The PDK used here is IHP SG13G2 with a modified .lib file: the timing, capacitance and power values were changed, while the .lef, .gds and wire RC files are unchanged. All results below are for the modified .lib, and differ from what the original PDK gives.

[src/rtl/hdlverifier_capture_pkg.sv]
// Shared types for the capture sequencer: state enum, debug encodings, depth helper.
package hdlverifier_capture_pkg;

  localparam logic [2:0] ENC_IDLE      = 3'd0;
  localparam logic [2:0] ENC_PRETRIG   = 3'd1;
  localparam logic [2:0] ENC_WAIT_TRIG = 3'd2;
  localparam logic [2:0] ENC_POSTTRIG  = 3'd3;
  localparam logic [2:0] ENC_DONE      = 3'd4;

  typedef enum logic [2:0] {
    ST_IDLE      = ENC_IDLE,
    ST_PRETRIG   = ENC_PRETRIG,
    ST_WAIT_TRIG = ENC_WAIT_TRIG,
    ST_POSTTRIG  = ENC_POSTTRIG,
    ST_DONE      = ENC_DONE
  } capture_state_t;

  function automatic int unsigned depth_of(input int unsigned addr_width);
    return 32'd1 << addr_width;
  endfunction

endpackage

[src/rtl/hdlverifier_capture_addr_gen.sv]
// Write-address and window-counter datapath; all arithmetic wraps modulo DEPTH.
module hdlverifier_capture_addr_gen
  import hdlverifier_capture_pkg::*;
#(
  parameter int ADDR_WIDTH = 10
) (
  input  logic                  clk,
  input  logic                  reset,
  input  logic                  clk_enable,
  input  logic                  load,
  input  logic                  write,
  input  logic                  post_load,
  input  logic [ADDR_WIDTH-1:0] pos,
  input  logic [ADDR_WIDTH-1:0] load_cnt,
  output logic [ADDR_WIDTH-1:0] wr_addr,
  output logic [ADDR_WIDTH-1:0] cnt,
  output logic [ADDR_WIDTH-1:0] window_start,
  output logic [ADDR_WIDTH-1:0] post_cnt
);

  localparam int unsigned DEPTH = depth_of(ADDR_WIDTH);
  localparam logic [ADDR_WIDTH-1:0] LAST = ADDR_WIDTH'(DEPTH - 1);
  localparam logic [ADDR_WIDTH-1:0] ONE  = {{(ADDR_WIDTH-1){1'b0}}, 1'b1};

  // Post-trigger writes still owed after the trigger sample itself.
  assign post_cnt     = LAST - pos;
  assign window_start = wr_addr - pos;

  always_ff @(posedge clk or posedge reset) begin
    if (reset) begin
      wr_addr <= '0;
      cnt     <= '0;
    end else if (clk_enable) begin
      if (load) begin
        wr_addr <= '0;
        cnt     <= load_cnt;
      end else if (write) begin
        wr_addr <= wr_addr + ONE;
        if (post_load)
          cnt <= post_cnt;
        else if (cnt != '0)
          cnt <= cnt - ONE;
      end
    end
  end

endmodule

[src/rtl/hdlverifier_capture_ctrl.sv]
// Capture sequencer: pre-trigger fill, trigger wait, post-trigger fill, window report.
// Optional macro HDLVERIFIER_CAPTURE_FORCE_TRIGGER_EN adds a force_trigger input.
module hdlverifier_capture_ctrl
  import hdlverifier_capture_pkg::*;
#(
  parameter int ADDR_WIDTH = 10
) (
  input  logic                  clk,
  input  logic                  reset,
  input  logic                  clk_enable,
  input  logic                  arm,
  input  logic                  abort,
  input  logic                  trigger,
`ifdef HDLVERIFIER_CAPTURE_FORCE_TRIGGER_EN
  input  logic                  force_trigger,
`endif
  input  logic [ADDR_WIDTH-1:0] trigger_position,
  output logic                  wr_en,
  output logic [ADDR_WIDTH-1:0] wr_addr,
  output logic [ADDR_WIDTH-1:0] trigger_addr,
  output logic [ADDR_WIDTH-1:0] start_addr,
  output logic                  busy,
  output logic                  capture_done,
  output capture_state_t        debug_state
);

  localparam logic [ADDR_WIDTH-1:0] ONE = {{(ADDR_WIDTH-1){1'b0}}, 1'b1};

  capture_state_t        state_q, state_d;
  logic [ADDR_WIDTH-1:0] pos_q, cnt, window_start, post_cnt;
  logic                  arm_take, trig_take, trig_in, cnt_last;

  // Handshake: arm is a level request accepted on an enabled edge in IDLE/DONE
  // (no back-pressure beyond that); busy acts as the not-ready indication.
`ifdef HDLVERIFIER_CAPTURE_FORCE_TRIGGER_EN
  logic force_pending_q, force_pending_d;

  assign trig_in = trigger | force_trigger | force_pending_q;

  always_comb begin
    force_pending_d = force_pending_q;
    if (abort || arm_take || trig_take)
      force_pending_d = 1'b0;
    else if (state_q == ST_PRETRIG && force_trigger)
      force_pending_d = 1'b1;
  end

  always_ff @(posedge clk or posedge reset) begin
    if (reset)
      force_pending_q <= 1'b0;
    else if (clk_enable)
      force_pending_q <= force_pending_d;
  end
`else
  assign trig_in = trigger;
`endif

  assign cnt_last = (cnt <= ONE);

  always_comb begin
    state_d   = state_q;
    arm_take  = 1'b0;
    trig_take = 1'b0;
    if (abort) begin
      state_d = ST_IDLE;
    end else begin
      unique case (state_q)
        ST_IDLE, ST_DONE: begin
          if (arm) begin
            arm_take = 1'b1;
            // trigger_position is ADDR_WIDTH wide, so it never exceeds DEPTH-1.
            state_d  = (trigger_position != '0) ? ST_PRETRIG : ST_WAIT_TRIG;
          end
        end
        ST_PRETRIG:   if (cnt_last) state_d = ST_WAIT_TRIG;
        ST_WAIT_TRIG: begin
          if (trig_in) begin
            trig_take = 1'b1;
            state_d   = (post_cnt != '0) ? ST_POSTTRIG : ST_DONE;
          end
        end
        ST_POSTTRIG:  if (cnt_last) state_d = ST_DONE;
        default:      state_d = ST_IDLE;
      endcase
    end
  end

  always_ff @(posedge clk or posedge reset) begin
    if (reset) begin
      state_q      <= ST_IDLE;
      pos_q        <= '0;
      trigger_addr <= '0;
      start_addr   <= '0;
    end else if (clk_enable) begin
      state_q <= state_d;
      if (arm_take)
        pos_q <= trigger_position;
      if (trig_take) begin
        trigger_addr <= wr_addr;
        start_addr   <= window_start;
      end
    end
  end

  assign busy         = (state_q == ST_PRETRIG) || (state_q == ST_WAIT_TRIG) ||
                        (state_q == ST_POSTTRIG);
  assign capture_done = (state_q == ST_DONE);
  assign wr_en        = clk_enable & busy;
  assign debug_state  = state_q;

  hdlverifier_capture_addr_gen #(.ADDR_WIDTH(ADDR_WIDTH)) u_addr_gen (
    .clk          (clk),
    .reset        (reset),
    .clk_enable   (clk_enable),
    .load         (arm_take),
    .write        (busy),
    .post_load    (trig_take),
    .pos          (pos_q),
    .load_cnt     (trigger_position),
    .wr_addr      (wr_addr),
    .cnt          (cnt),
    .window_start (window_start),
    .post_cnt     (post_cnt)
  );

endmodule

[config.mk]
export PLATFORM = ihp-sg13g2
export DESIGN_NAME = hdlverifier_capture_ctrl
export DESIGN_NICKNAME = d
export VERILOG_FILES = /design/src/rtl/hdlverifier_capture_pkg.sv /design/src/rtl/hdlverifier_capture_addr_gen.sv /design/src/rtl/hdlverifier_capture_ctrl.sv
export SDC_FILE = /design/constraint.sdc
export NUM_CORES = 1
export LEC_CHECK = 0
export BUFFER_PORTS_ARGS = -buffer_cell sg13g2_buf_2
export CELL_PAD_IN_SITES_DETAIL_PLACEMENT = 0
export CELL_PAD_IN_SITES_GLOBAL_PLACEMENT = 2
export CORE_MARGIN = 18
export CORE_UTILIZATION = 30
export DETAILED_ROUTE_END_ITERATION = 10
export LIB_FILES = /design/modified/sg13g2_stdcell_typ_1p20V_25C.lib
export PLACE_DENSITY = 0.7
export SLEW_MARGIN = 20
export SYNTH_ARGS = -nofsm -noshare
export SYNTH_HDL_FRONTEND = slang
export SYNTH_SLANG_ARGS = --single-unit
[constraint.sdc]
create_clock -name clk -period 1.6 [get_ports clk]
set_clock_uncertainty 0.15 [all_clocks]
set_input_delay 0.24 -clock clk [delete_from_list [all_inputs] [get_ports clk]]
set_output_delay 0.24 -clock clk [all_outputs]
set_load 0.01 [all_outputs]
[ihp-sg13g2_excerpts/config.mk]
# From ihp-sg13g2/config.mk (excerpt)
# The design's config.mk overrides what is set with ?=.
export DONT_USE_CELLS += \
sg13g2_lgcp_1 \
sg13g2_sighold \
sg13g2_slgcp_1 \
sg13g2_dfrbp_2
export IO_PLACER_V ?= Metal2
export IO_PLACER_H ?= Metal3
export CORE_MARGIN ?= 17.5
export PLACE_DENSITY ?= 0.65
export MIN_ROUTING_LAYER    ?= Metal2
export MAX_ROUTING_LAYER    ?= Metal5
[ihp-sg13g2_excerpts/tech.lef]
# From ihp-sg13g2/lef/sg13g2_tech.lef (excerpt)
LAYER Metal2
  TYPE ROUTING ;
  DIRECTION VERTICAL ;
  PITCH 0.48 ;
  WIDTH 0.20 ;
END Metal2
LAYER Metal3
  TYPE ROUTING ;
  DIRECTION HORIZONTAL ;
  PITCH 0.42 ;
  WIDTH 0.20 ;
END Metal3
LAYER Metal4
  TYPE ROUTING ;
  DIRECTION VERTICAL ;
  PITCH 0.48 ;
  WIDTH 0.20 ;
END Metal4
LAYER Metal5
  TYPE ROUTING ;
  DIRECTION HORIZONTAL ;
  PITCH 0.42 ;
  WIDTH 0.20 ;
END Metal5
# From ihp-sg13g2/lef/sg13g2_stdcell.lef (excerpt)
SITE CoreSite
  CLASS CORE ;
  SIZE 0.48 BY 3.78 ;
END CoreSite
[ihp-sg13g2_excerpts/setRC.tcl]
# From ihp-sg13g2/setRC.tcl (excerpt)
# kohm/um and pF/um, for estimates until the routed wires are extracted.
set_layer_rc -layer Metal2 -resistance 2.53519E-03 -capacitance 1.69121E-04
set_layer_rc -layer Metal3 -resistance 1.54329E-03 -capacitance 1.82832E-04
set_layer_rc -layer Metal4 -resistance 6.31424E-04 -capacitance 1.66454E-04
set_layer_rc -layer Metal5 -resistance 6.84051E-04 -capacitance 8.57431E-05
set_wire_rc -signal -resistance 2.07259E-03 -capacitance 1.73072E-04
set_wire_rc -clock -resistance 2.48603E-03 -capacitance 1.44812E-04
[ihp-sg13g2_excerpts/modified/cells.lib]
/* Modified .lib (not the original IHP SG13G2 values) */
/* An excerpt, not the whole library; the values are the modified ones that the flow read. It holds,
   for a selection of cell families, the type with the most instances after synthesis of the first
   run. It also covers part of the worst setup path after synthesis of the first run. Some of that
   path's arcs have their delay table, with only the index points near the path's slews and loads.
   Where several tables fit an arc's edges, the slowest sets its delay; tables that set no delay on
   this path are left out. The other tables are samples, cut to their first index points. Other
   cells, attributes and tables are omitted. */
/* /design/modified/sg13g2_stdcell_typ_1p20V_25C.lib (modified) */
library (sg13g2_stdcell_typ_1p20V_25C) {
  delay_model : table_lookup;
  capacitive_load_unit (1,pf);
  leakage_power_unit : "1pW";
  time_unit : "1ns";
  voltage_unit : "1V";
  nom_voltage : 1.2;
  power_lut_template (POWER_7x7ds1) {
    variable_1 : input_transition_time;
    variable_2 : total_output_net_capacitance;
  }
  lu_table_template (TIMING_DELAY_7x7ds1) {
    variable_1 : input_net_transition;
    variable_2 : total_output_net_capacitance;
  }
  power_lut_template (passive_POWER_7x1ds1) {
    variable_1 : input_transition_time;
  }
  cell (sg13g2_a21oi_1) {
    area : 9.072;
    cell_leakage_power : 133.938;
    pin (Y) {
      direction : "output";
      function : "!((A1*A2)+B1)";
      timing () {
        related_pin : "A1";
        timing_sense : negative_unate;
        timing_type : combinational;
        cell_rise (TIMING_DELAY_7x7ds1) {
          index_1 ("0.0186, 0.0966, 0.174");
          index_2 ("0.001, 0.0234, 0.039");
          values ( \
            "0.0417501, 0.159046, 0.239175", \
            "0.0646565, 0.187934, 0.268441", \
            "0.0771956, 0.212222, 0.293753" \
          );
        }
      }
    }
    pin (A1) {
      direction : "input";
      capacitance : 0.00319476;
    }
    pin (A2) {
      direction : "input";
      capacitance : 0.00323246;
    }
    pin (B1) {
      direction : "input";
      capacitance : 0.00305099;
    }
  }
  cell (sg13g2_and2_1) {
    area : 9.072;
    cell_leakage_power : 125.225;
    pin (X) {
      direction : "output";
      function : "(A*B)";
    }
    pin (A) {
      direction : "input";
      capacitance : 0.0022883;
    }
    pin (B) {
      direction : "input";
      capacitance : 0.00228251;
    }
  }
  cell (sg13g2_and4_2) {
    area : 16.3296;
    pin (X) {
      direction : "output";
      function : "(A*B*C*D)";
      timing () {
        related_pin : "D";
        timing_sense : positive_unate;
        timing_type : combinational;
        cell_rise (TIMING_DELAY_7x7ds1) {
          index_1 ("0.0186, 0.0966");
          index_2 ("0.001, 0.0468, 0.078");
          values ( \
            "0.17639, 0.280288, 0.330164", \
            "0.20643, 0.31072, 0.360926" \
          );
        }
      }
    }
    pin (A) {
      direction : "input";
      capacitance : 0.0021363;
    }
    pin (B) {
      direction : "input";
      capacitance : 0.00224332;
    }
    pin (C) {
      direction : "input";
      capacitance : 0.00224135;
    }
    pin (D) {
      direction : "input";
      capacitance : 0.00224739;
    }
  }
  cell (sg13g2_buf_1) {
    area : 7.2576;
    cell_leakage_power : 142.309;
    pin (X) {
      direction : "output";
      function : "A";
      timing () {
        related_pin : "A";
        timing_sense : positive_unate;
        timing_type : combinational;
        cell_rise (TIMING_DELAY_7x7ds1) {
          index_1 ("0.0186, 0.0966, 0.174");
          index_2 ("0.001, 0.0234");
          values ( \
            "0.0347906, 0.0807205", \
            "0.058082, 0.10446", \
            "0.0726516, 0.119545" \
          );
        }
      }
    }
    pin (A) {
      direction : "input";
      capacitance : 0.00242183;
    }
  }
  cell (sg13g2_dfrbpq_1) {
    area : 48.9888;
    cell_leakage_power : 694.302;
    pin (Q) {
      direction : "output";
      function : "IQ";
      timing () {
        related_pin : "CLK";
        timing_sense : non_unate;
        timing_type : rising_edge;
        cell_rise (TIMING_DELAY_7x7ds1) {
          index_1 ("0.0186, 0.0966");
          index_2 ("0.001, 0.0234");
          values ( \
            "0.107855, 0.152874", \
            "0.133779, 0.179194" \
          );
        }
      }
    }
    pin (CLK) {
      direction : "input";
      capacitance : 0.00288047;
      internal_power () {
        rise_power (passive_POWER_7x1ds1) {
          index_1 ("0.0186, 0.0966, 0.174");
          values ( \
            "0.00972118, 0.00938124, 0.00940447" \
          );
        }
      }
    }
    pin (D) {
      direction : "input";
      capacitance : 0.0014764;
    }
    pin (RESET_B) {
      direction : "input";
      capacitance : 0.00529013;
    }
    ff (IQ,IQN) {
      clear : "RESET_B'";
      clocked_on : "CLK";
      next_state : "D";
    }
  }
  cell (sg13g2_inv_1) {
    area : 5.4432;
    cell_leakage_power : 57.9629;
    pin (Y) {
      direction : "output";
      function : "!(A)";
      timing () {
        related_pin : "A";
        timing_sense : negative_unate;
        timing_type : combinational;
        cell_fall (TIMING_DELAY_7x7ds1) {
          index_1 ("0.0186, 0.0966");
          index_2 ("0.001, 0.0234");
          values ( \
            "0.0169012, 0.061326", \
            "0.0337316, 0.100172" \
          );
        }
      }
    }
    pin (A) {
      direction : "input";
      capacitance : 0.00246601;
    }
  }
  cell (sg13g2_mux2_1) {
    area : 18.144;
    cell_leakage_power : 401.533;
    pin (X) {
      direction : "output";
      function : "(!S*A0)+(S*A1)";
      timing () {
        related_pin : "S";
        timing_sense : negative_unate;
        timing_type : combinational;
        when : "(A0 * !A1)";
        cell_fall (TIMING_DELAY_7x7ds1) {
          index_1 ("0.0186, 0.0966");
          index_2 ("0.001, 0.0234");
          values ( \
            "0.171873, 0.253808", \
            "0.21327, 0.295116" \
          );
        }
      }
      internal_power () {
        related_pin : "S";
        rise_power (POWER_7x7ds1) {
          index_1 ("0.0186, 0.0966");
          index_2 ("0.001, 0.0234, 0.039");
          values ( \
            "0.00789679, 0.00822791, 0.00825184", \
            "0.00781732, 0.00813166, 0.00818246" \
          );
        }
      }
    }
    pin (A0) {
      direction : "input";
      capacitance : 0.00266933;
    }
    pin (A1) {
      direction : "input";
      capacitance : 0.00276923;
    }
    pin (S) {
      direction : "input";
      capacitance : 0.0048483;
    }
  }
  cell (sg13g2_nand2_1) {
    area : 7.2576;
    cell_leakage_power : 122.681;
    pin (Y) {
      direction : "output";
      function : "!(A*B)";
    }
    pin (A) {
      direction : "input";
      capacitance : 0.00282821;
    }
    pin (B) {
      direction : "input";
      capacitance : 0.00291856;
    }
  }
  cell (sg13g2_nand4_1) {
    area : 10.8864;
    pin (Y) {
      direction : "output";
      function : "!(A*B*C*D)";
      timing () {
        related_pin : "D";
        timing_sense : negative_unate;
        timing_type : combinational;
        cell_fall (TIMING_DELAY_7x7ds1) {
          index_1 ("0.0186, 0.0966");
          index_2 ("0.001, 0.0234");
          values ( \
            "0.0647059, 0.203494", \
            "0.0848593, 0.226188" \
          );
        }
      }
    }
    pin (A) {
      direction : "input";
      capacitance : 0.00281361;
    }
    pin (B) {
      direction : "input";
      capacitance : 0.00295013;
    }
    pin (C) {
      direction : "input";
      capacitance : 0.00296849;
    }
    pin (D) {
      direction : "input";
      capacitance : 0.00293935;
    }
  }
  cell (sg13g2_nor2_1) {
    area : 7.2576;
    cell_leakage_power : 118.581;
    pin (Y) {
      direction : "output";
      function : "!(A+B)";
    }
    pin (A) {
      direction : "input";
      capacitance : 0.00316231;
    }
    pin (B) {
      direction : "input";
      capacitance : 0.00303582;
    }
  }
  cell (sg13g2_nor2_2) {
    area : 10.8864;
    pin (Y) {
      direction : "output";
      function : "!(A+B)";
      timing () {
        related_pin : "A";
        timing_sense : negative_unate;
        timing_type : combinational;
        cell_rise (TIMING_DELAY_7x7ds1) {
          index_1 ("0.0966, 0.174");
          index_2 ("0.001, 0.0234, 0.039");
          values ( \
            "0.0608463, 0.132791, 0.177559", \
            "0.0723527, 0.155908, 0.203288" \
          );
        }
      }
      timing () {
        related_pin : "B";
        timing_sense : negative_unate;
        timing_type : combinational;
        cell_rise (TIMING_DELAY_7x7ds1) {
          index_1 ("0.0186, 0.0966, 0.174");
          index_2 ("0.001, 0.0234");
          values ( \
            "0.0301291, 0.0963377", \
            "0.0500374, 0.129245", \
            "0.0602816, 0.156765" \
          );
        }
      }
    }
    pin (A) {
      direction : "input";
      capacitance : 0.00603545;
    }
    pin (B) {
      direction : "input";
      capacitance : 0.00582849;
    }
  }
  cell (sg13g2_o21ai_1) {
    area : 9.072;
    cell_leakage_power : 130.439;
    pin (Y) {
      direction : "output";
      function : "!((A1+A2)*B1)";
      timing () {
        related_pin : "A2";
        timing_sense : negative_unate;
        timing_type : combinational;
        cell_fall (TIMING_DELAY_7x7ds1) {
          index_1 ("0.0966, 0.174, 0.3294, 0.6408");
          index_2 ("0.001, 0.0234");
          values ( \
            "0.0738274, 0.199114", \
            "0.0888201, 0.233229", \
            "0.106556, 0.288167", \
            "0.124968, 0.371029" \
          );
        }
      }
      internal_power () {
        related_pin : "B1";
        rise_power (POWER_7x7ds1) {
          index_1 ("0.0186, 0.0966");
          index_2 ("0.001, 0.0234, 0.039");
          values ( \
            "0.00207137, 0.00269951, 0.00269018", \
            "0.00188378, 0.00241082, 0.00245849" \
          );
        }
      }
    }
    pin (A1) {
      direction : "input";
      capacitance : 0.00343898;
    }
    pin (A2) {
      direction : "input";
      capacitance : 0.00340741;
    }
    pin (B1) {
      direction : "input";
      capacitance : 0.00327382;
    }
  }
  cell (sg13g2_or2_1) {
    area : 9.072;
    cell_leakage_power : 170.045;
    pin (X) {
      direction : "output";
      function : "(A+B)";
      timing () {
        related_pin : "A";
        timing_sense : positive_unate;
        timing_type : combinational;
        cell_rise (TIMING_DELAY_7x7ds1) {
          index_1 ("0.0186, 0.0966");
          index_2 ("0.001, 0.0234");
          values ( \
            "0.0428387, 0.0929792", \
            "0.0710831, 0.121621" \
          );
        }
      }
    }
    pin (A) {
      direction : "input";
      capacitance : 0.00234531;
    }
    pin (B) {
      direction : "input";
      capacitance : 0.00218226;
    }
  }
  cell (sg13g2_xnor2_1) {
    area : 14.5152;
    cell_leakage_power : 202.558;
    pin (Y) {
      direction : "output";
      function : "!(A^B)";
      timing () {
        related_pin : "A";
        timing_sense : non_unate;
        timing_type : combinational;
        cell_rise (TIMING_DELAY_7x7ds1) {
          index_1 ("0.0186, 0.0966");
          index_2 ("0.001, 0.0234, 0.039");
          values ( \
            "0.0565719, 0.193872, 0.287401", \
            "0.0852153, 0.227326, 0.321234" \
          );
        }
      }
    }
    pin (A) {
      direction : "input";
      capacitance : 0.00466609;
    }
    pin (B) {
      direction : "input";
      capacitance : 0.0042233;
    }
  }
}
# results with the modified .lib
The excerpt's cells in the synthesized netlist of the first run
Cells by type: dfrbpq_1 (count 53, total area 2596.4 um^2); o21ai_1 (count 38, total area 344.7 um^2); nand2_1 (count 35, total area 254.0 um^2); nor2_1 (count 35, total area 254.0 um^2); mux2_1 (count 24, total area 435.5 um^2); inv_1 (count 19, total area 103.4 um^2); xnor2_1 (count 17, total area 246.8 um^2); a21oi_1 (count 17, total area 154.2 um^2); and2_1 (count 8, total area 72.6 um^2); buf_1 (count 8, total area 58.1 um^2); nand4_1 (count 5, total area 54.4 um^2); nor2_2 (count 3, total area 32.7 um^2); or2_1 (count 2, total area 18.1 um^2); and4_2 (count 1, total area 16.3 um^2); other types (13) (count 65, total area 780.0 um^2); all cells (count 330, total area 5421.2 um^2).

Worst setup path after synthesis of the first run, arc by arc
No wires, ideal clock.

Path kind: input -> register. Arrival at the input port: 0.2400 ns.

Arcs: inv_1 (arc A->Y, edges rise->fall, slew at the input 0.0000 ns, fanout 2, load capacitance 0.0092 pF, arc delay 0.0272 ns, output arrival 0.2672 ns); nor4_2 (arc C->Y, edges fall->rise, slew at the input 0.0260 ns, fanout 6, load capacitance 0.0170 pF, arc delay 0.1843 ns, output arrival 0.4515 ns); o21ai_1 (arc A2->Y, edges rise->fall, slew at the input 0.1976 ns, fanout 5, load capacitance 0.0177 pF, arc delay 0.2032 ns, output arrival 0.6547 ns); nor2_2 (arc A->Y, edges fall->rise, slew at the input 0.1574 ns, fanout 4, load capacitance 0.0126 pF, arc delay 0.1119 ns, output arrival 0.7666 ns); and4_2 (arc D->X, edges rise->rise, slew at the input 0.0806 ns, fanout 4, load capacitance 0.0134 pF, arc delay 0.2284 ns, output arrival 0.9950 ns); nand4_1 (arc D->Y, edges rise->fall, slew at the input 0.0657 ns, fanout 2, load capacitance 0.0099 pF, arc delay 0.1325 ns, output arrival 1.1276 ns); nor2_2 (arc B->Y, edges fall->rise, slew at the input 0.1178 ns, fanout 1, load capacitance 0.0049 pF, arc delay 0.0674 ns, output arrival 1.1950 ns); mux2_1 (arc S->X, edges rise->fall, slew at the input 0.0543 ns, fanout 1, load capacitance 0.0015 pF, arc delay 0.1926 ns, output arrival 1.3876 ns).

Arrival: 1.3876 ns. Data required time: 1.3641 ns. Slack: -0.0235 ns.

# results with the modified .lib
==> key figures, run 1 <==
Global route
  – Initial antenna violation count: 0
  – GRT Total Usage: 5.237%
  – Vias in the first global route: between 2000 and 3000
  – Largest net degree at the start of global routing: 9
  – GRT overflow: 0
  – First-pass GRT wire length: between 15 and 20 mm

Power
  – Pwr Total: approximately 4.6 mW
  – Leakage power total: around 990 nW
  – Max VDD drop: 16870 µV
  – Power density cells: roughly 730 nW/µm²

Layout
  – Proportion of layout cells with a drive suffix above 1: ~19%
  – Final #Nets: 442
  – Antenna cells: 0
  – Commonest non-fill, non-tap cells in the layout: buf_2 (60), dfrbpq_1 (53), o21ai_1 (38)
  – Most common cell after layout, fill and taps aside: buf_2
  – Fillcell total: 1196
  – Area grow syn2layout: 15.86%

Yosys
  – Synthesized area per cell: 16.43 µm²
  – Gate Count Post-Synth: 330
  – Syn nets: about 350
  – Warnings from Yosys: 1
  – Post-synthesis cell type count: 27
  – FF+latch count, synth: between 50 and 60
  – Main flop type after synthesis: dfrbpq_1
  – Sequential area share after synthesis: around 48%
  – Netlist Area Pre-Place: approximately 5400 µm²

Routing
  – 1st-iter DRT viols: roughly 130
  – Total routed wirelength: about 11 mm
  – DR WL/cell: roughly 26 µm
  – Total number of vias: between 2000 and 2500
  – Initial DRT Pass Iterations: 4
  – Routed Antenna Nets: 0
  – Vias/cell: around 5.8
  – Residual DRC: 0

STA
  – Pins over their fanout limit: 0
  – Setup Viol. Count Final: 0
  – Final setup TNS: 0 ps
  – Tcrit/Tclk final: between 80% and 90%
  – RSZ-0062 raised after global routing: false
  – Tightest Pin Transition: 257.6 ps
  – Fin. Hold Viols: 0
  – FMAX: 698.7 MHz
  – Hold slack: between 60 and 70 ps
  – Tmin final: ~1400 ps
  – Relative slew slack: between 80% and 90%
  – Slew Viols, Final: 0

Clock network
  – TritonCTS clock tree: done
  – Clk buf depth: 2
  – Skew-Pair Late Insertion Delay: about 170 ps
  – CTS root buffer: buf_4
  – Num CTS Buffers: 9
  – Clock Pin Slew Worst Setup and Hold Paths: about 40 ps
  – CTS Sinks: 53
  – H-tree level count: 3

Job
  – Max_cap viols: 0

Setup path
  – Critical path capture point type: flop
  – Crit Reg-Reg Startpoint: debug_state[0]
  – R2R Setup Slk: 170 ps
  – Critical Path RT: roughly 1500 ps
  – Setup CP Type: flop to flop
  – R2R Path End: u_addr_gen.wr_addr[9]
  – Crit start category: flop
  – Crit-path max FO: 5
  – Worst r2r path cells: 7
  – CP arrival: ~1400 ps

Die
  – Initial Util: a little under a third
  – Die area: approximately 29000 µm²
  – Tapcell Cnt: 0
  – Core ar.: about 18000 µm²
  – Die X: 170.4 µm
  – Die height: ~170 µm
  – Row count: 35
  – Ports: 52

Status
  – Status: finished clean

Worst hold path
  – Worst hold path depth: 2
  – Hold EP: start_addr[7]
  – Critical hold path startpoint: start_addr[7]
  – Hold crit path type: flop to flop

Place
  – Gpl congestion: about 0.47
  – IO buf count: approximately 50
  – DP Wirelength: 8.753 mm
## sequential cells by signal, indices dropped and copies added (netlist names)
name and count:
pos_q 10, start_addr 10, trigger_addr 10, u_addr_gen.cnt 10, u_addr_gen.wr_addr 10, debug_state 3
## report_power, final
group | internal, mW | total [mW] | switching, mW
Clock | 0.159 | 0.464 | 0.304
Combinational | 0.708 | 1.63 | 0.920
Sequential | 2.19 | 2.49 | 0.302
Total | 3.06 | 4.58 | 1.53
## worst max path at each step
stage          cells after the start                    end  slack (ps)            from
2_1_floorplan                      8  u_addr_gen.wr_addr[9]          20             arm
3_3_place_gp                       9  u_addr_gen.wr_addr[9]          60             arm
3_5_place_dp                       9  u_addr_gen.wr_addr[9]          40             arm
4_1_cts                            8          start_addr[7]          80        pos_q[1]
5_1_grt                            9          start_addr[7]          20        pos_q[1]
6_report                           7  u_addr_gen.wr_addr[9]         170  debug_state[0]
## metal layers
| layer | global-route usage, % | wire length (µm) | vias to the layer above | part of all wire (%) |
|---|---|---|---|---|
| Metal1 | - | - | 1355 | - |
| Metal2 | 12.99 | 5909 | 1118 | 54 |
| Metal3 | 8.458 | 4983 | 14 | 46 |
| Metal4 | 0 | 46 | 0 | 0.42 |
| Metal5 | 0 | 0 | - | 0 |
## synth_stat cells (all sizes together) (9+ instances only)
cell type	n	area (µm²)
xnor2	17	246.8
dfrbpq	53	2596
buf	9	103.4
o21ai	38	344.7
nor2	38	286.7
nand2b	12	108.9
nand2	35	254.0
a21oi	17	154.2
xor2	12	174.2
inv	19	103.4
mux2	24	435.5
## timing repair
item,CTS,global route
setup buffers,0,4
endpoints found under the hold margin,0,0
hold buffers,0,0
gates resized for setup,0,3
endpoints found under the setup margin,0,4
## stage by stage
stage / area, µm² / std cells / util (%) / setup slack [ps]
2_1_floorplan: 5421 / 330 / - / 17.12
3_3_place_gp: 6069 / 411 / 34.26 / 62.25
3_5_place_dp: 6069 / 411 / 34.26 / 42.81
4_1_cts: 6227 / 423 / 35.15 / 78.47
5_1_grt: 6281 / 427 / 35.45 / 24.28
6_report: 6281 / 427 / 35.45 / 168.8
## worst max-delay path, cell delays in order, from the launching register on
cell and delay [ps]:
dfrbpq_1 160, nor4_2 160, o21ai_1 140, nor2_2 80, and4_2 240, nand4_1 140, nor2_2 70, mux2_1 200
## area by class of cell
cell class | instances | area [µm²] | share of cell area (%)
multi-input cells | 248 | 2624 | 41.77
flip-flops and latches | 53 | 2596 | 41.33
repair buffers | 95 | 800.2 | 12.74
clock buffers | 12 | 157.9 | 2.513
inverters | 19 | 103.4 | 1.646
## logic make-up after synthesis
group | synth area share [%]
flops | 47.89
xor+xnor | 7.765
simple gates | 20.11
mux | 8.032
buf+inv | 4.083
compound gates | 12.11
Note: power is estimated with default switching activity, not from simulation.
==> run 2, diff against run 1 <==
Settings changed: ABC_AREA from default to 1, PLACE_DENSITY 0.7 to 0.73.
Clock period 1.6 ns to 1.2 ns, I/O delays scaled along.
# results with the modified .lib
==> run 2 against run 1 <==
- maximum frequency up 24%
- highest routed layer unchanged
- register-to-register slack worse by 130 ps
- sequential power up 33%
- total power up 34%
- critical path type unchanged
- combinational power up 37%
- synthesized cell count up 11%
- routed wire length up 3.9%
==> key figures, run 2 <==
Status
  – Status: finished clean

Place
  – Pre-CTS setup slack: -43.92 ps (-86.72 ps)
  – Gpl congestion: 0.4708 (-0.72%)
  – DP Wirelength: 8.922 mm (+1.9%)
  – Dpl cells: 464 (+13%)
  – IO buf count: 51 (unchanged)

Power
  – Pwr Total: 6.157 mW (+34%)
  – Power density cells: 945.5 nW/µm² (+30%)
  – Leakage power total: 900.3 nW (-8.9%)
  – Max VDD drop: 11810 µV (-30%)

Clock network
  – CTS root buffer: buf_4
  – Skew-Pair Late Insertion Delay: 160 ps (about the same)
  – Clk buf depth: 2 (unchanged)
  – H-tree level count: 3 (unchanged)
  – Num CTS Buffers: 9 (unchanged)
  – TritonCTS clock tree: done
  – CTS Sinks: 53 (unchanged)
  – Clock Pin Slew Worst Setup and Hold Paths: 30 ps (about the same)

STA
  – Pins over their fanout limit: 0 (unchanged)
  – Fin. Hold Viols: 0 (unchanged)
  – Final setup margin: 42.84 ps (-126.0 ps)
  – Setup Viol. Count Final: 0 (unchanged)
  – Tcrit/Tclk final: 96.43% (+7.0 points)
  – Tightest Pin Transition: 151.0 ps (-106.6 ps)
  – Slew Viols, Final: 0 (unchanged)
  – FMAX: 864.2 MHz (+24%)
  – Tmin final: 1157 ps (-274.0 ps)
  – Hold slack: 16.37 ps (-45.97 ps)
  – RSZ-0062 raised after global routing: true
  – Relative slew slack: 93.98% (+4.3 points)

Routing
  – DR WL/cell: 22.93 µm (-11%)
  – 1st-iter DRT viols: 112 (-16%)
  – Routed length on Metal2: 6.024 mm (+1.9%)
  – Metal3 WL: 5.291 mm (+6.2%)
  – Vias/cell: 5.415 (-7.0%)
  – Initial DRT Pass Iterations: 4 (unchanged)
  – Residual DRC: 0 (unchanged)
  – Total routed wirelength: 11.37 mm (+3.9%)
  – Metal4 Wirelength: 55 µm (+20%)
  – Total number of vias: 2686 (+8.0%)
  – Routed Antenna Nets: 0 (unchanged)

Yosys
  – XOR/XNOR Fraction of Synth Area: 3.345% (-4.4 points)
  – Post-synthesis cell type count: 23 (-15%)
  – Top-count cell post-synth: nand2_1
  – Complex-gate fraction of the synthesized area: 10.94% (-1.2 points)
  – Simple-Gate Fraction of Synth Area: 27.21% (+7.1 points)
  – Gate Count Post-Synth: 366 (+11%)
  – Sequential area share after synthesis: 49.86% (+2.0 points)
  – Synth top area share: 49.86% (+2.0 points)
  – Dominant cell type by area after synthesis: dfrbpq_1
  – Syn nets: 382 (+10%)
  – FF+latch count, synth: 53 (unchanged)
  – Main flop type after synthesis: dfrbpq_1
  – Post-synthesis mux area share: 1.742% (-6.3 points)
  – Top cells by area, synth: dfrbpq_1 (50%), nand2_1 (12%), o21ai_1 (7.7%)
  – Synth cell count leaders: nand2_1 (89), dfrbpq_1 (53), inv_1 (50), o21ai_1 (44), nand3_1 (35)
  – Main combinational cell family by area after synthesis: simple AND/OR/NAND/NOR gates
  – Synthesized area per cell: 14.23 µm² (-13%)
  – Netlist Area Pre-Place: 5207 µm² (-3.9%)
  – Warnings from Yosys: 1 (unchanged)

Global route
  – Metal2 usage: 13.16% (+0.17 points)
  – Grt Metal4 use: 0% (unchanged)
  – First-pass GRT wire length: 17.48 mm (+2.6%)
  – Metal3 GRT Util: 9.265% (+0.81 points)
  – Vias in the first global route: 2866 (+12%)
  – GRT overflow: 0 (unchanged)
  – Gr busiest metal: Metal2
  – Largest net degree at the start of global routing: 9 (unchanged)
  – GRT Total Usage: 5.496% (+0.26 points)
  – Initial antenna violation count: 0 (unchanged)

Die
  – Tapcell Cnt: 0 (unchanged)
  – Initial Util: 30.92% (+0.32 points)
  – Die height: 167.8 µm (-1.6%)
  – Die area: 28140 µm² (-3.1%)
  – Core ar.: 16840 µm² (-4.9%)
  – Row count: 34 (-2.9%)
  – Die X: 167.8 µm (-1.6%)
  – Ports: 52 (unchanged)

Setup path
  – Most Frequent Cell on Critical Path: nand2_2
  – WP buf/inv: 2 (+2)
  – CP peak stage delay: 130 ps (-110 ps)
  – Crit Reg-Reg Startpoint: debug_state[0]
  – Critical Path RT: 1120 ps (-410 ps)
  – R2R Setup Slk: 40 ps (-130 ps)
  – Critical path's top delay family: simple AND/OR/NAND/NOR gates
  – CP arrival: 1080 ps (-280 ps)
  – Crit-path cells: nor2_2 > inv_2 > nor3_2 > nand2_2 > nand2_2 > nand2_2 > inv_2 > nand4_1 > nand2b_2 > nor2_2 > o21ai_1 > a21oi_1
  – Worst r2r path cells: 12 (+5)
  – Crit-path slowest cell: dfrbpq_2
  – Crit-path max FO: 2 (-3)
  – Critical path capture point type: flop
  – R2R Path End: u_addr_gen.wr_addr[9]
  – Crit start category: flop
  – Setup CP Type: flop to flop

Worst hold path
  – Hold crit path type: input port to flop
  – Worst hold path depth: 3 (+1)
  – Hold EP: pos_q[2]
  – Critical hold path startpoint: trigger_position[2]

Layout
  – Proportion of layout cells with a drive suffix above 1: 23.99% (+5.5 points)
  – Area grow syn2layout: 25.05%
  – Layout Utilization: 38.67% (+3.2 points)
  – Final #Nets: 511 (+16%)
  – Non-filler cells, final: 496 (+16%)
  – Most common cell after layout, fill and taps aside: nand2_1
  – Area of the multi-input gates: 2313 µm² (-12%)
  – Fillcell total: 1131 (-5.4%)
  – Reg area: 2609 µm² (+0.49%)
  – Commonest non-fill, non-tap cells in the layout: nand2_1 (82), buf_2 (65), buf_1 (58)
  – Antenna cells: 0 (unchanged)

Job
  – Max_cap viols: 0 (unchanged)
-- run 2: repair_timing --
item | in CTS | in global routing
endpoints found under the setup margin | 3 | 33
gates resized for setup | 2 | 36
pin swaps | 2 | 11
hold buffers | 0 | 0
setup buffers | 5 | 16
-- run 2: worst max path at each step --
stage / slack [ps] / endpoint / startpoint / cells after the start
global route: -60 / u_addr_gen.wr_addr[9] / debug_state[0] / 12
finish: 40 / u_addr_gen.wr_addr[9] / debug_state[0] / 12
floorplan: -40 / u_addr_gen.wr_addr[9] / debug_state[0] / 12
detailed placement: -40 / u_addr_gen.wr_addr[9] / debug_state[1] / 12
CTS: -6 / u_addr_gen.wr_addr[9] / debug_state[1] / 12
global placement: -40 / u_addr_gen.wr_addr[9] / debug_state[1] / 12
-- run 2: layout make-up --
cell class,instances,share of cell area [%]
inverter,52,4.681
sequential,53,40.07
clock buffer,12,2.424
timing repair buffer,128,17.30
multi-input combinational,251,35.53
-- run 2: kinds of logic after synthesis --
group                  count (synthesis)
AND/OR/NAND/NOR                      172
AO/OA/AOI/OAI                         62
buffers and inverters                 62
flip-flops                            53
XOR/XNOR                              12
multiplexers                           5
-- run 2: routing by layer --
metal,vias up,part of all wire (%)
Metal1,1485,-
Metal2,1186,53
Metal3,15,47
Metal4,0,0.48
Metal5,-,0
-- run 2: power by group --
| part | switching (mW) | internal (mW) |
|---|---|---|
| Sequential | 0.328 | 2.97 |
| Combinational | 1.35 | 0.892 |
| Clock | 0.404 | 0.212 |
| Total | 2.08 | 4.07 |
-- run 2: metrics by stage --
stage | cell area [µm²] | TNS [ps]
finish | 6512 | 0
global route | 6512 | -163.2
floorplan | 5209 | -39.15
global placement | 6053 | -36.69
detailed placement | 6067 | -49.06
CTS | 6265 | -6.337
-- run 2: worst register-to-register path: cells and delay by family, from the launching register on --
| family | cells | stage delay [ps] |
|---|---|---|
| and+or+nand+nor | 8 | 590 |
| buffers and inverters | 2 | 60 |
| AOI/OAI and AO/OA | 2 | 140 |
| DFF | 1 | 130 |
==> run 3, diff against run 2 <==
Settings changed: CORE_UTILIZATION 30 to 38, PLACE_DENSITY 0.73 to 0.86.
Clock period 1.2 ns to 1.38 ns, I/O delays scaled along.
# results with the modified .lib
==> run 3 against run 2 <==
- sequential power fell by 12%
- largest cell class unchanged
- combinational power shrank 25%
- via count shrank 4.8%
- maximum frequency is 6.9% lower
- count of clock-buffer cells in the layout unchanged
- first-iteration DRC count shrank 11%
- highest routed layer unchanged
- global-route usage rose by 0.69 points
- worst hold slack better by 28 ps
- non-clock buffer count fell by 44
==> key figures, run 3 (synthesized netlist as in run 2, its figures left out) <==
Status
  – Status: finished clean

Routing
  – 1st-iter DRT viols: 100 (-11%)
  – Initial DRT Pass Iterations: 6 (+2)
  – Total routed wirelength: 10.12 mm (-11%)
  – Total number of vias: 2557 (-4.8%)
  – Residual DRC: 0 (unchanged)
  – Vias/cell: 5.657 (+4.5%)
  – Routed Antenna Nets: 0 (unchanged)
  – DR WL/cell: 22.39 µm (-2.3%)

Clock network
  – Skew-Pair Late Insertion Delay: 160 ps (about the same)
  – Num CTS Buffers: 9 (unchanged)
  – TritonCTS clock tree: done
  – H-tree level count: 3 (unchanged)
  – Hold buffers post-CTS: 0 (unchanged)
  – Clock Pin Slew Worst Setup and Hold Paths: 40 ps (about the same)
  – CTS root buffer: buf_4
  – CTS Sinks: 53 (unchanged)
  – Clk buf depth: 2 (unchanged)

Place
  – Dpl cell area: 5851 µm² (-3.6%)
  – DP Wirelength: 8.255 mm (-7.5%)
  – Gpl congestion: 0.4739 (+0.66%)
  – IO buf count: 51 (unchanged)
  – Pre-CTS setup slack: 109.1 ps (+153.0 ps)
  – Dpl cells: 439 (-5.4%)

Global route
  – GRT overflow: 0 (unchanged)
  – Initial antenna violation count: 0 (unchanged)
  – Largest net degree at the start of global routing: 9 (unchanged)
  – GRT Total Usage: 6.188% (+0.69 points)
  – Vias in the first global route: 2685 (-6.3%)
  – First-pass GRT wire length: 16.62 mm (-4.9%)

Setup path
  – Worst r2r path cells: 12 (unchanged)
  – Critical Path RT: 1300 ps (+180 ps)
  – Setup CP Type: flop to flop
  – Crit start category: flop
  – Crit-path max FO: 6 (+4)
  – Critical path capture point type: flop
  – CP arrival: 1170 ps (+90 ps)

Layout
  – Proportion of layout cells with a drive suffix above 1: 18.81% (-5.2 points)
  – Design Area, Final: 6042 µm² (-7.2%)
  – Commonest non-fill, non-tap cells in the layout: nand2_1 (89), buf_2 (62), dfrbpq_1 (53)
  – Area grow syn2layout: 16.03%
  – Area of the multi-input gates: 2273 µm² (-1.7%)
  – Fillcell total: 852 (-25%)
  – Most common cell after layout, fill and taps aside: nand2_1
  – Non-filler cells, final: 452 (-8.9%)
  – Reg area: 2596 µm² (-0.49%)
  – Antenna cells: 0 (unchanged)
  – Final #Nets: 467 (-8.6%)

Power
  – Pwr Total: 5.094 mW (-17%)
  – Leakage power total: 627.1 nW (-30%)
  – Power density cells: 843.1 nW/µm² (-11%)
  – Max VDD drop: 16210 µV (+37%)

Die
  – Ports: 52 (unchanged)
  – Die height: 153.1 µm (-8.8%)
  – Tapcell Cnt: 0 (unchanged)
  – Initial Util: 39.37% (+8.4 points)
  – Die area: 23430 µm² (-17%)
  – Row count: 30 (-12%)
  – Die X: 153.1 µm (-8.8%)
  – Core ar.: 13230 µm² (-21%)

Worst hold path
  – Hold crit path type: input port to flop
  – Worst hold path depth: 3 (unchanged)

STA
  – Final setup margin: 137.6 ps (+94.71 ps)
  – Pins over their fanout limit: 0 (unchanged)
  – Tightest Pin Transition: 245.4 ps (+94.36 ps)
  – Relative slew slack: 90.21% (-3.8 points)
  – Fin. Hold Viols: 0 (unchanged)
  – Slew Viols, Final: 0 (unchanged)
  – FMAX: 804.9 MHz (-6.9%)
  – Setup Viol. Count Final: 0 (unchanged)
  – Tmin final: 1242 ps (+85.29 ps)
  – Tcrit/Tclk final: 90.03% (-6.4 points)
  – Hold slack: 44.16 ps (+27.78 ps)

Job
  – Max_cap viols: 0 (unchanged)
-- run 3: cell count changes in the layout (fill, tap and decap cells not counted), moves of 4 or more --
cell,before,now
nand2_2,10,3
dfrbpq_2,7,0
buf_1,58,24
inv_1,42,48
buf_4,14,10
inv_2,9,4
nand2_1,82,89
dfrbpq_1,46,53
-- run 3: final timing paths --
path                                     start  slack [ps]               endpoint
max                             debug_state[0]         140  u_addr_gen.wr_addr[9]
min                        trigger_position[2]          40               pos_q[2]
max reg2reg                     debug_state[0]         140  u_addr_gen.wr_addr[9]
min reg2reg                      start_addr[9]          60          start_addr[9]
max in group asynchronous                reset         660          start_addr[3]
min in group asynchronous                reset         180        trigger_addr[9]
-- run 3: worst max-delay path: stages (launching register included) --
cell      delay [ps]
dfrbpq_1         150
nor2_2            80
inv_2             50
nor3_2           100
nand2_2           60
nand2_2           40
nand2_2           50
inv_2             30
nand4_1           90
nand2b_2         120
nor2_2            80
o21ai_1           80
a21oi_1           60
-- run 3: layer usage --
metal,wire length [µm],global-route usage [%],vias up
Metal5,0,0,-
Metal4,188,0,0
Metal3,4697,10.50,31
Metal2,5235,14.75,1126
Metal1,-,-,1400
-- run 3: cell type report --
| cell class | instances | area share (%) |
|---|---|---|
| clock buffers | 12 | 2.613 |
| flip-flops and latches | 53 | 42.97 |
| inverters | 52 | 4.805 |
| repair buffers | 84 | 11.98 |
| multi-input cells | 251 | 37.63 |
-- run 3: metrics by stage --
| stage | utilization [%] | TNS, ps |
|---|---|---|
| 3_5_place_dp | 44.24 | 0 |
| 3_3_place_gp | 44.24 | 0 |
| 2_1_floorplan | - | 0 |
| 6_report | 45.68 | 0 |
| 4_1_cts | 45.43 | 0 |
| 5_1_grt | 45.68 | -9.463 |
-- run 3: power by group --
group / total [mW] / internal, mW / switching, mW
clock network: 0.518 / 0.184 / 0.334
registers: 2.89 / 2.57 / 0.318
logic: 1.69 / 0.662 / 1.03
total: 5.09 / 3.41 / 1.68
-- run 3: repair_timing --
| item | CTS | global route |
|---|---|---|
| gates resized for setup | 0 | 5 |
| setup endpoints to repair | 0 | 3 |
| hold endpoints to repair | 0 | 0 |
| setup buffers | 0 | 1 |
